**src/rtl/branch_predict_unit.sv**
```systemverilog
// branch_predict_unit: direct-mapped BTB with 2-bit counters,
// F/D prediction carry and decode-stage mispredict/redirect.
module branch_predict_unit #(
    parameter int IDXW = 4,
    parameter int PCW  = 32,
    parameter int CNTW = 16
) (
    input  logic            clk,
    input  logic            reset,
    input  logic [PCW-1:0]  pcF,
    output logic            predtakenF,
    output logic [PCW-1:0]  targetF,
    input  logic            stallD,
    input  logic            flushD,
    input  logic            branchD,
    input  logic            takenD,
    input  logic [PCW-1:0]  pcD,
    input  logic [PCW-1:0]  targetD,
    output logic            mispredictD,
    output logic [PCW-1:0]  redirectpcD,
    output logic [CNTW-1:0] brcount,
    output logic [CNTW-1:0] misscount
);

    localparam int N    = 1 << IDXW;
    localparam int TAGW = PCW - IDXW;

    logic [N-1:0]                valid_q, valid_d;
    logic [N-1:0][TAGW-1:0]      tag_q, tag_d;
    logic [N-1:0][PCW-1:0]       tgt_q, tgt_d;
    logic [N-1:0][1:0]           ctr_q, ctr_d;
    logic                        predtaken_q, predtaken_d;
    logic [PCW-1:0]              predtarget_q, predtarget_d;
    logic [CNTW-1:0]             brcount_q, brcount_d;
    logic [CNTW-1:0]             misscount_q, misscount_d;

    logic [IDXW-1:0] idx_f, idx_d;
    logic            hit_f, hit_d;
    logic            resolve;
    logic            wrong_dir, wrong_tgt;

    // Fetch-side lookup, purely combinational from pcF
    always_comb begin
        idx_f      = pcF[IDXW-1:0];
        hit_f      = valid_q[idx_f] && (tag_q[idx_f] == pcF[PCW-1:IDXW]);
        predtakenF = hit_f & ctr_q[idx_f][1];
        targetF    = hit_f ? tgt_q[idx_f] : '0;
    end

    // Decode-side resolution and redirect selection
    always_comb begin
        idx_d     = pcD[IDXW-1:0];
        hit_d     = valid_q[idx_d] && (tag_q[idx_d] == pcD[PCW-1:IDXW]);
        resolve   = !stallD && (branchD || predtaken_q);
        wrong_dir = predtaken_q != takenD;
        wrong_tgt = takenD && (predtarget_q != targetD);
        mispredictD = resolve &&
                      ((predtaken_q && !branchD) ||
                       (branchD && (wrong_dir || wrong_tgt)));
        redirectpcD = (branchD && takenD) ? targetD
                    : pcD + {{(PCW-1){1'b0}}, 1'b1};
    end

    // F/D prediction register: flush beats stall
    always_comb begin
        predtaken_d  = predtaken_q;
        predtarget_d = predtarget_q;
        if (flushD) begin
            predtaken_d  = 1'b0;
            predtarget_d = '0;
        end else if (!stallD) begin
            predtaken_d  = predtakenF;
            predtarget_d = targetF;
        end
    end

    // Table update from the resolved instruction in D
    always_comb begin
        valid_d = valid_q;
        tag_d   = tag_q;
        tgt_d   = tgt_q;
        ctr_d   = ctr_q;
        if (resolve) begin
            if (branchD) begin
                if (hit_d) begin
                    if (takenD) begin
                        if (ctr_q[idx_d] != 2'b11)
                            ctr_d[idx_d] = ctr_q[idx_d] + 2'd1;
                        tgt_d[idx_d] = targetD;
                    end else if (ctr_q[idx_d] != 2'b00) begin
                        ctr_d[idx_d] = ctr_q[idx_d] - 2'd1;
                    end
                end else if (takenD) begin
                    valid_d[idx_d] = 1'b1;
                    tag_d[idx_d]   = pcD[PCW-1:IDXW];
                    tgt_d[idx_d]   = targetD;
                    ctr_d[idx_d]   = 2'b10;
                end
            end else begin
                // predicted-taken non-branch: drop the stale entry
                valid_d[idx_d] = 1'b0;
            end
        end
    end

    // Saturating statistics counters
    always_comb begin
        brcount_d   = brcount_q;
        misscount_d = misscount_q;
        if (resolve && branchD && !(&brcount_q))
            brcount_d = brcount_q + {{(CNTW-1){1'b0}}, 1'b1};
        if (mispredictD && !(&misscount_q))
            misscount_d = misscount_q + {{(CNTW-1){1'b0}}, 1'b1};
    end

    // Resettable state: valid bits, F/D register, counters
    always_ff @(posedge clk or posedge reset) begin
        if (reset) begin
            valid_q      <= '0;
            predtaken_q  <= 1'b0;
            predtarget_q <= '0;
            brcount_q    <= '0;
            misscount_q  <= '0;
        end else begin
            valid_q      <= valid_d;
            predtaken_q  <= predtaken_d;
            predtarget_q <= predtarget_d;
            brcount_q    <= brcount_d;
            misscount_q  <= misscount_d;
        end
    end

    // Entry payload is meaningless while invalid, so no reset
    always_ff @(posedge clk) begin
        tag_q <= tag_d;
        tgt_q <= tgt_d;
        ctr_q <= ctr_d;
    end

    assign brcount   = brcount_q;
    assign misscount = misscount_q;

endmodule

```
**config.mk**
```make
export PLATFORM = ihp-sg13g2
export DESIGN_NAME = branch_predict_unit
export DESIGN_NICKNAME = d
export VERILOG_FILES = /design/src/rtl/branch_predict_unit.sv
export SDC_FILE = /design/constraint.sdc
export NUM_CORES = 1
export LEC_CHECK = 0
export BUFFER_PORTS_ARGS = -buffer_cell sg13g2_buf_2
export CAP_MARGIN = 15
export CORE_MARGIN = 22
export CORE_UTILIZATION = 45
export CTS_CLUSTER_SIZE = 5
export DETAILED_ROUTE_END_ITERATION = 10
export SKIP_CTS_REPAIR_TIMING = 1
export SYNTH_ARGS = -nofsm -noshare
export SYNTH_HDL_FRONTEND = slang
export SYNTH_SLANG_ARGS = --single-unit
```
**constraint.sdc**
```tcl
create_clock -name clk -period 3.47 [get_ports clk]
set_clock_uncertainty 0.1 [all_clocks]
set_input_delay 0.5205 -clock clk [delete_from_list [all_inputs] [get_ports clk]]
set_output_delay 0.5205 -clock clk [all_outputs]
set_load 0.03 [all_outputs]
```
==> qor.csv, run 1 <==
stage,metric,value,unit
critical_path,crit start category,input port,
critical_path,CP max FO,8,
critical_path,"slowest stage cell, crit path",nand3_1,
hold_path,HP Class,reg2reg,
sta,final hold vios,0,
critical_path,Worst Setup End Kind,output pin,
final_layout,"commonest cells after routing, fill and taps aside","dfrbpq_1 (1073), mux2_1 (1059), tiehi (992)",
cts,H-tree depth,5,
routing,routed wire length,237000,µm
cts,CTS root buffer,buf_16,
sta,Setup WS post-layout,0.118,ns
place,dpl hpwl,183000,µm
critical_path,WP data required,2.85,ns
cts,CTS sink cnt,1073,
floorplanning,I/O Pins,200,
yosys,synthesized cell area,101000,µm²
yosys,Post-Syn Instances,3821,
sta,Final min period,3.35,ns
floorplanning,die area,268000,µm²
floorplanning,die width,518,µm
critical_path,CP Cell Sequence,"buf_4, buf_4, buf_8, mux4_1, mux4_1, xnor2_1, nand3_1, nor4_2, buf_2, nand2_2, buf_8, buf_1, buf_2, nor2b_1, buf_2",
grt,first-pass GRT wire length,333000,µm
critical_path,worst reg-to-reg setup slack,0.73,ns
power,Leak,7.22,µW
yosys,Post-Syn Area per Cell,26.4,µm²
hold_path,WHS Path Cells,1,
floorplanning,Die H,518,µm
cts,CTS tree,done,
critical_path,RR Endpoint,tag_q[389]$_DFFE_PP_,
yosys,post-synthesis cell type count,37,
flow_run,Max-Cap Viols,0,
floorplanning,Well Taps,0,
yosys,post-synthesis sequential area ratio,0.520,
sta,max-fanout violation count,1,
sta,pins over their slew limit,0,
critical_path,Worst setup endpoint,targetF[14],
sta,period utilization,0.966,
grt,vias in the first global route,38000,
grt,gr usage total,0.112,
final_layout,Finished Layout Cells,5495,
critical_path,Critical Path Start,pcF[1],
sta,worst slew pin tran,0.793,ns
routing,remaining antenna violation count,0,
routing,drt drc,0,
final_layout,FILL cells,11000,
status,failing checks,max-fanout violations,
routing,via count,35500,
critical_path,Crit path top cell by count,buf_2,
sta,Highest Clock Rate,0.298,GHz
yosys,Synthesis Warnings,1,
yosys,Synth Register Bits,1073,
floorplanning,Rows,125,
cts,Longest Clk Path Bufs,4,
status,status,finished with violations,
final_layout,"most common cell after layout, fill and taps aside",dfrbpq_1,
critical_path,worst r2r src,tag_q[178]$_DFFE_PP_,
floorplanning,initial core utilization,0.451,
critical_path,Crit Path Class,in2out,
sta,setup TNS,0,ns
power,Final Total Pwr,39100,µW
routing,drt via density,6.46,
place,dpl ws,-0.258,ns
final_layout,fin nets,5589,
routing,Pre-antenna DRT Iters,5,
routing,WL/cell,43.2,µm
critical_path,r2r worst-path depth,13,
critical_path,family with the most delay on the worst path,buffers and inverters,
grt,antenna violations before repair,0,
place,I/O Buffers,199,
sta,final setup fails,0,
sta,relative slew slack,0.684,
power,Pwr Density,314,nW/µm²
grt,total grt overflow,0,
final_layout,antenna fix cells,0,
cts,Worst-path clk slew,0.02,ns
final_layout,share of cells above drive strength 1,0.131,
final_layout,Area Overhead vs Synth,23.2,%
place,placed instance count,5217,
routing,Iteration-0 DRC Markers,2035,
cts,CTS Buf Count,264,
floorplanning,core area,224000,µm²
critical_path,CP bufs+invs,8,
place,Final Wtd Congestion,0.546,
critical_path,Arrival @ worst endpoint,2.73,ns
yosys,Main synth FF type,dfrbpq_1,
grt,largest net degree at the start of global routing,17,
power,Max IR drop VDD,24.2,mV
critical_path,CP peak stage delay,0.25,ns
cts,worst-skew pair later-pin latency,0.43,ns
critical_path,WP depth,15,
[cells in the mapped netlist (7+ instances only)]
master / instances / area [µm²]
inv_1: 82 / 446
nand2_1: 80 / 581
nor4_1: 26 / 283
buf_16: 7 / 318
mux4_1: 417 / 15900
a21oi_1: 45 / 408
buf_4: 46 / 668
buf_2: 65 / 590
dfrbpq_1: 1073 / 52600
nand4_1: 31 / 337
nor2_1: 104 / 755
nand3_1: 57 / 517
and2_1: 19 / 172
nand2b_1: 33 / 299
xnor2_1: 105 / 1520
xor2_1: 38 / 552
nor2b_1: 45 / 408
nor4_2: 11 / 240
a221oi_1: 7 / 102
a22oi_1: 70 / 759
buf_1: 247 / 1790
mux2_1: 1059 / 19200
nor3_1: 17 / 154
buf_8: 76 / 1790
o21ai_1: 26 / 236
[registers in the layout, indices dropped and copies added, names as in the netlist]
register,flops
brcount,16
predtarget_q,32
ctr_q,32
tag_q,448
tgt_q,512
misscount,16
valid_q,16
predtaken_q,1
[kinds of logic after synthesis]
family / share of synthesized area
AOI/OAI and AO/OA: 0.0157
xor gates and xnor gates: 0.0205
buffers and inverters: 0.0555
DFF: 0.520
muxes: 0.347
other: 0.0000718
and+or+nand+nor: 0.0405
[per-stage QoR]
stage / utilization / hold WS, ns / instance area, µm²
floorplan: - / 0.172 / 108000
global placement: 0.499 / 0.181 / 112000
detailed placement: 0.499 / 0.180 / 112000
CTS: 0.555 / 0.0835 / 124000
global route: 0.556 / 0.103 / 124000
finish: 0.556 / 0.187 / 124000
[layer usage]
metal / vias up / global-route usage / wire length, µm
Metal3: 694 / 0.194 / 113000
Metal2: 17000 / 0.259 / 119000
Metal1: 17800 / - / -
Metal5: - / 0.00105 / 629
Metal4: 26 / 0.00172 / 5100
[layout make-up]
cell class | instances | area, µm² | area share
clock buffer | 273 | 12400 | 0.0995
clock inverter | 1 | 7.26 | 0.0000583
inverter | 82 | 446 | 0.00359
multi-input combinational | 2224 | 42900 | 0.345
sequential | 1073 | 52600 | 0.422
tie | 992 | 7200 | 0.0578
timing repair buffer | 850 | 8960 | 0.0720
[power by group]
part,internal (µW),total (µW),switching [µW]
Combinational,1960,3470,1510
Clock,11400,16100,4650
Sequential,18800,19500,715
[worst min-delay path by stage]
stage / startpoint / to / slack (ns)
2_1_floorplan: valid_q[1]$_DFFE_PP0P_ / valid_q[1]$_DFFE_PP0P_ / 0.17
3_3_place_gp: brcount[13]$_DFFE_PP0P_ / brcount[13]$_DFFE_PP0P_ / 0.18
3_5_place_dp: misscount[13]$_DFFE_PP0P_ / misscount[13]$_DFFE_PP0P_ / 0.18
4_1_cts: targetD[21] / tgt_q[373]$_DFFE_PP_ / 0.08
5_1_grt: pcD[22] / tag_q[410]$_DFFE_PP_ / 0.10
6_report: brcount[2]$_DFFE_PP0P_ / brcount[2]$_DFFE_PP0P_ / 0.19
(Power assumes the default switching activity.)
==> inputs of run 2 (changes only) <==
- BUFFER_PORTS_ARGS: -buffer_cell sg13g2_buf_2 -> -buffer_cell sg13g2_buf_4
==> run 2 against run 1 <==
Compared with the run above: the flow still finishes with violations (max-fanout violations); final area is 0.71% higher; sequential power barely moved; register-to-register slack about the same; critical path depth is 1 lower; first-iteration DRC count grew 1.5%; combinational power is 1% higher; cell count down 0.20%; worst hold slack is essentially flat; largest cell class unchanged; largest power group unchanged.
==> qor.csv, run 2 (synthesis gave the netlist of run 1 again) <==
stage,metric,value,unit,change
status,status,finished with violations,,
status,failing checks,max-fanout violations,,
place,placed cell areas,113000,µm²,+0.96%
grt,largest net degree at the start of global routing,17,,unchanged
cts,CTS root buffer,buf_16,,
sta,pins over their slew limit,0,,unchanged
critical_path,Arrival @ worst endpoint,2.74,ns,about the same
cts,worst-skew pair later-pin latency,0.43,ns,about the same
grt,total grt overflow,0,,unchanged
critical_path,crit start category,input port,,
critical_path,WP data required,2.85,ns,about the same
critical_path,CP max FO,8,,unchanged
final_layout,FILL cells,10900,,-1.0%
place,I/O Buffers,199,,unchanged
floorplanning,Die H,518,µm,unchanged
floorplanning,Rows,125,,unchanged
sta,Final min period,3.36,ns,+0.0104 ns
routing,remaining antenna violation count,0,,unchanged
place,dpl hpwl,181000,µm,-0.88%
floorplanning,core area,224000,µm²,unchanged
routing,Iteration-0 DRC Markers,2065,,+1.5%
power,Pwr Density,312,nW/µm²,-0.48%
final_layout,Layout Utilization,0.560,,+0.00396
hold_path,HP Class,reg2reg,,
flow_run,Max-Cap Viols,0,,unchanged
routing,via count,35500,,-0.023%
floorplanning,initial core utilization,0.451,,unchanged
final_layout,"commonest cells after routing, fill and taps aside","dfrbpq_1 (1073), mux2_1 (1059), tiehi (992)",,
grt,first-pass GRT wire length,331000,µm,-0.59%
grt,gr usage total,0.111,,-0.00106
sta,RSZ-0062 raised after global routing,yes,,
sta,period utilization,0.969,,+0.00300
final_layout,antenna fix cells,0,,unchanged
sta,final setup fails,0,,unchanged
floorplanning,Well Taps,0,,unchanged
power,Leak,7.20,µW,-0.25%
final_layout,"most common cell after layout, fill and taps aside",dfrbpq_1,,
routing,WL/cell,42.9,µm,-0.71%
power,Max IR drop VDD,14.0,mV,-42%
final_layout,post-route cell area,125000,µm²,+0.71%
final_layout,fin nets,5578,,-0.20%
cts,CTS sink cnt,1073,,unchanged
final_layout,Reg with most FFs,tgt_q,,
routing,routed wire length,235000,µm,-0.91%
sta,final hold vios,0,,unchanged
sta,setup TNS,0,ns,unchanged
sta,relative slew slack,0.622,,-0.0615
sta,Highest Clock Rate,0.297,GHz,-0.31%
grt,antenna violations before repair,0,,unchanged
critical_path,Crit Path Class,in2out,,
final_layout,max FFs per register,512,,unchanged
cts,Longest Clk Path Bufs,4,,unchanged
critical_path,Worst Setup End Kind,output pin,,
floorplanning,die width,518,µm,unchanged
sta,worst slew pin tran,0.947,ns,+0.154 ns
final_layout,share of cells above drive strength 1,0.130,,-0.00101
sta,max-fanout violation count,1,,unchanged
routing,Pre-antenna DRT Iters,7,,+2
floorplanning,die area,268000,µm²,unchanged
floorplanning,I/O Pins,200,,unchanged
final_layout,Area Overhead vs Synth,24.1,%,
place,Final Wtd Congestion,0.540,,-1.2%
sta,WHS,0.187,ns,+0.000305 ns
routing,drt via density,6.47,,+0.18%
final_layout,Top Registers,"tgt_q: 512 flops, tag_q: 448 flops",,
cts,CTS Buf Count,264,,unchanged
cts,Worst-path clk slew,0.02,ns,about the same
grt,vias in the first global route,38000,,-0.16%
cts,CTS tree,done,,
routing,drt drc,0,,unchanged
cts,H-tree depth,5,,unchanged
[run 2: cell types whose count changed in the layout (fill, tap and decap cells not counted), sizes merged]
| cell | change |
|---|---|
| buf | -11 |
[run 2: worst paths after layout]
| path | cells after the start | to | from | slack (ns) |
|---|---|---|---|---|
| worst min register to register | 1 | misscount[12]$_DFFE_PP0P_ | misscount[12]$_DFFE_PP0P_ | 0.19 |
| min in group asynchronous | 2 | valid_q[0]$_DFFE_PP0P_ | reset | 0.47 |
| worst max register to register | 17 | predtarget_q[19]$_DFFE_PP0P_ | tag_q[445]$_DFFE_PP_ | 0.72 |
| worst min-delay path | 1 | misscount[12]$_DFFE_PP0P_ | misscount[12]$_DFFE_PP0P_ | 0.19 |
| worst max-delay path | 14 | targetF[7] | pcF[2] | 0.11 |
| max in group asynchronous | 5 | predtarget_q[7]$_DFFE_PP0P_ | reset | 2.01 |
[run 2: layer usage]
metal,GRT usage,up-vias,part of all wire,wire length [µm]
Metal5,0.00116,-,0.0047,1090
Metal2,0.255,17000,0.50,117000
Metal3,0.194,659,0.48,113000
Metal4,0.000808,44,0.020,4630
Metal1,-,17800,-,-
[run 2: stage by stage]
stage	setup slack, ns	std cells	power, µW
final	0.108	5484	39100
after global routing	-0.00211	5484	40000
after CTS	-0.502	5481	39100
after detailed placement	-0.556	5207	23100
after global placement	-0.514	5206	23000
after floorplan	0.470	4812	22000
[run 2: cell type report]
cell class / count / area (µm²) / area share
clock buffer: 273 / 12400 / 0.0988
clock inverter: 1 / 7.26 / 0.0000579
inverter: 82 / 446 / 0.00356
multi-input combinational: 2224 / 42900 / 0.342
sequential: 1073 / 52600 / 0.419
tie: 992 / 7200 / 0.0574
timing repair buffer: 839 / 9860 / 0.0787
[run 2: power breakdown]
group	internal, µW	switching [µW]	total (µW)
Sequential	18800	719	19500
Clock	11400	4690	16100
Combinational	2020	1500	3520
[run 2: worst max-delay path, stage by stage]
cell and delay, ns:
buf_4 0.10, buf_2 0.17, buf_1 0.28, mux4_1 0.22, mux4_1 0.21, xnor2_1 0.18, nand4_1 0.18, nor4_2 0.18
buf_4 0.17, nand2_1 0.09, buf_8 0.11, buf_2 0.11, nor2b_1 0.08, buf_4 0.13
==> inputs of run 3 (changes only) <==
==> constraint.sdc (replaced) <==
create_clock -name clk -period 3.47 [get_ports clk]
set_clock_uncertainty 0.1 [all_clocks]
set_input_delay 0.1735 -clock clk [delete_from_list [all_inputs] [get_ports clk]]
set_output_delay 0.1735 -clock clk [all_outputs]
set_load 0.03 [all_outputs]
==> run 3 against run 2 <==
Compared with the run above: the run still ends with max-fanout violations unresolved; global-route usage is 0.15 points higher; sequential power about the same; worst hold slack worse by 0.11 ns; sequential share of layout area rose by 0.27 points; sequential cell count unchanged; critical path depth fell by 2; utilization fell by 0.35 points; power is essentially flat; largest cell class unchanged; highest routed layer unchanged.
==> qor.csv, run 3 (synthesis gave the netlist of run 1 again) <==
stage,metric,value,unit,change
floorplanning,core area,224000,µm²,unchanged
critical_path,worst r2r src,tag_q[445]$_DFFE_PP_,,
sta,final setup fails,0,,unchanged
floorplanning,die width,518,µm,unchanged
sta,period utilization,0.924,,-0.0447
sta,setup TNS,0,ns,unchanged
cts,Worst-path clk slew,0.02,ns,about the same
place,I/O Buffers,199,,unchanged
floorplanning,I/O Pins,200,,unchanged
power,Max IR drop VDD,6.02,mV,-57%
critical_path,CP bufs+invs,9,,+2
routing,via count,35500,,+0.039%
sta,RSZ-0062 raised after global routing,no,,
critical_path,RR Endpoint,predtarget_q[2]$_DFFE_PP0P_,,
critical_path,CP max FO,8,,unchanged
cts,Longest Clk Path Bufs,4,,unchanged
grt,antenna violations before repair,2,,+2
final_layout,share of cells above drive strength 1,0.117,,-0.0130
floorplanning,Die H,518,µm,unchanged
critical_path,CP Cell Sequence,"buf_4, buf_1, buf_1, buf_1, buf_1, buf_1, buf_1, buf_1, mux4_1, mux4_1, nor2b_1, buf_4",,
routing,drt drc,0,,unchanged
flow_run,Max-Cap Viols,0,,unchanged
hold_path,hold_sp,pcD[18],,
sta,WHS,0.0758,ns,-0.111 ns
routing,remaining antenna violation count,0,,unchanged
critical_path,Worst Setup End Kind,output pin,,
hold_path,Hold Path Sink,tag_q[266]$_DFFE_PP_,,
floorplanning,initial core utilization,0.451,,unchanged
power,Final Total Pwr,39100,µW,about the same
hold_path,HP Class,in2reg,,
final_layout,FILL cells,10900,,+0.14%
floorplanning,die area,268000,µm²,unchanged
critical_path,WP data required,3.20,ns,+0.35 ns
cts,worst-skew pair later-pin latency,0.43,ns,about the same
power,Leak,7.22,µW,+0.32%
status,failing checks,max-fanout violations,,
final_layout,"commonest cells after routing, fill and taps aside","dfrbpq_1 (1073), mux2_1 (1059), tiehi (992)",,
routing,Iteration-0 DRC Markers,1939,,-6.1%
critical_path,family with the most delay on the worst path,buffers and inverters,,
floorplanning,Rows,125,,unchanged
routing,Pre-antenna DRT Iters,5,,-2
critical_path,Crit Path Class,in2out,,
final_layout,fin nets,5605,,+0.48%
final_layout,Top Registers,"tgt_q: 512 flops, tag_q: 448 flops",,
critical_path,Arrival @ worst endpoint,2.93,ns,+0.19 ns
critical_path,CP peak stage delay,0.32,ns,+0.04 ns
final_layout,Reg with most FFs,tgt_q,,
final_layout,Layout Utilization,0.556,,-0.00354
final_layout,max FFs per register,512,,unchanged
grt,gr usage total,0.113,,+0.00149
sta,final hold vios,0,,unchanged
grt,total grt overflow,0,,unchanged
cts,CTS tree,done,,
sta,pins over their slew limit,0,,unchanged
sta,Final min period,3.21,ns,-0.155 ns
sta,relative slew slack,0.717,,+0.0952
critical_path,r2r worst-path depth,16,,-1
final_layout,antenna fix cells,0,,unchanged
power,Pwr Density,314,nW/µm²,+0.63%
grt,first-pass GRT wire length,334000,µm,+0.85%
place,dpl hpwl,183000,µm,+0.67%
status,status,finished with violations,,
sta,max-fanout violation count,1,,unchanged
cts,CTS Buf Count,264,,unchanged
critical_path,worst reg-to-reg setup slack,0.51,ns,-0.21 ns
place,Final Wtd Congestion,0.540,,about the same
final_layout,"most common cell after layout, fill and taps aside",dfrbpq_1,,
grt,largest net degree at the start of global routing,17,,unchanged
sta,worst slew pin tran,0.709,ns,-0.239 ns
cts,CTS root buffer,buf_16,,
cts,H-tree depth,5,,unchanged
routing,WL/cell,43.3,µm,+0.92%
cts,CTS sink cnt,1073,,unchanged
critical_path,Crit path top cell by count,buf_1,,
final_layout,Area Overhead vs Synth,23.3,%,
critical_path,crit start category,input port,,
critical_path,"slowest stage cell, crit path",buf_1,,
grt,vias in the first global route,38100,,+0.39%
sta,Highest Clock Rate,0.312,GHz,+4.8%
floorplanning,Well Taps,0,,unchanged
hold_path,WHS Path Cells,3,,+2
routing,routed wire length,238000,µm,+1.4%
routing,drt via density,6.44,,-0.45%
[run 3: tightest hold or removal path: stages]
cell and delay, ns:
buf_4 0.08, buf_1 0.17, mux2_1 0.15
[run 3: cell type report]
| cell class | instances | area (µm²) | area share |
|---|---|---|---|
| sequential | 1073 | 52600 | 0.422 |
| tie | 992 | 7200 | 0.0578 |
| clock inverter | 1 | 7.26 | 0.0000583 |
| inverter | 82 | 446 | 0.00358 |
| timing repair buffer | 866 | 9090 | 0.0730 |
| clock buffer | 273 | 12400 | 0.0994 |
| multi-input combinational | 2224 | 42900 | 0.344 |
[run 3: power by group]
part           internal [µW]  switching (µW)
logic                   2020            1510
clock network          11400            4680
registers              18800             714
[run 3: how the worst max path moves through the flow]
stage,from,cells after the start,to
finish,pcF[1],12,targetF[20]
global route,pcF[1],12,targetF[20]
CTS,pcF[0],15,targetF[28]
detailed placement,pcF[0],18,predtarget_q[12]$_DFFE_PP0P_
global placement,pcD[1],16,ctr_q[0]$_DFFE_PP_
floorplan,pcD[0],16,redirectpcD[30]
[run 3: metrics by stage]
step                cell area, µm²  setup WS [ns]  std cells
floorplan                   108000           1.16       4812
global placement            111000          0.205       5179
detailed placement          111000        -0.0985       5182
CTS                         124000          0.255       5456
global route                125000         0.0720       5511
finish                      125000          0.263       5511
[run 3: layer usage]
| metal | vias to the layer above | global-route usage | wire, µm |
|---|---|---|---|
| Metal1 | 17800 | - | - |
| Metal2 | 17000 | 0.258 | 119000 |
| Metal3 | 671 | 0.195 | 113000 |
| Metal4 | 32 | 0.00323 | 5820 |
| Metal5 | - | 0.000771 | 588 |
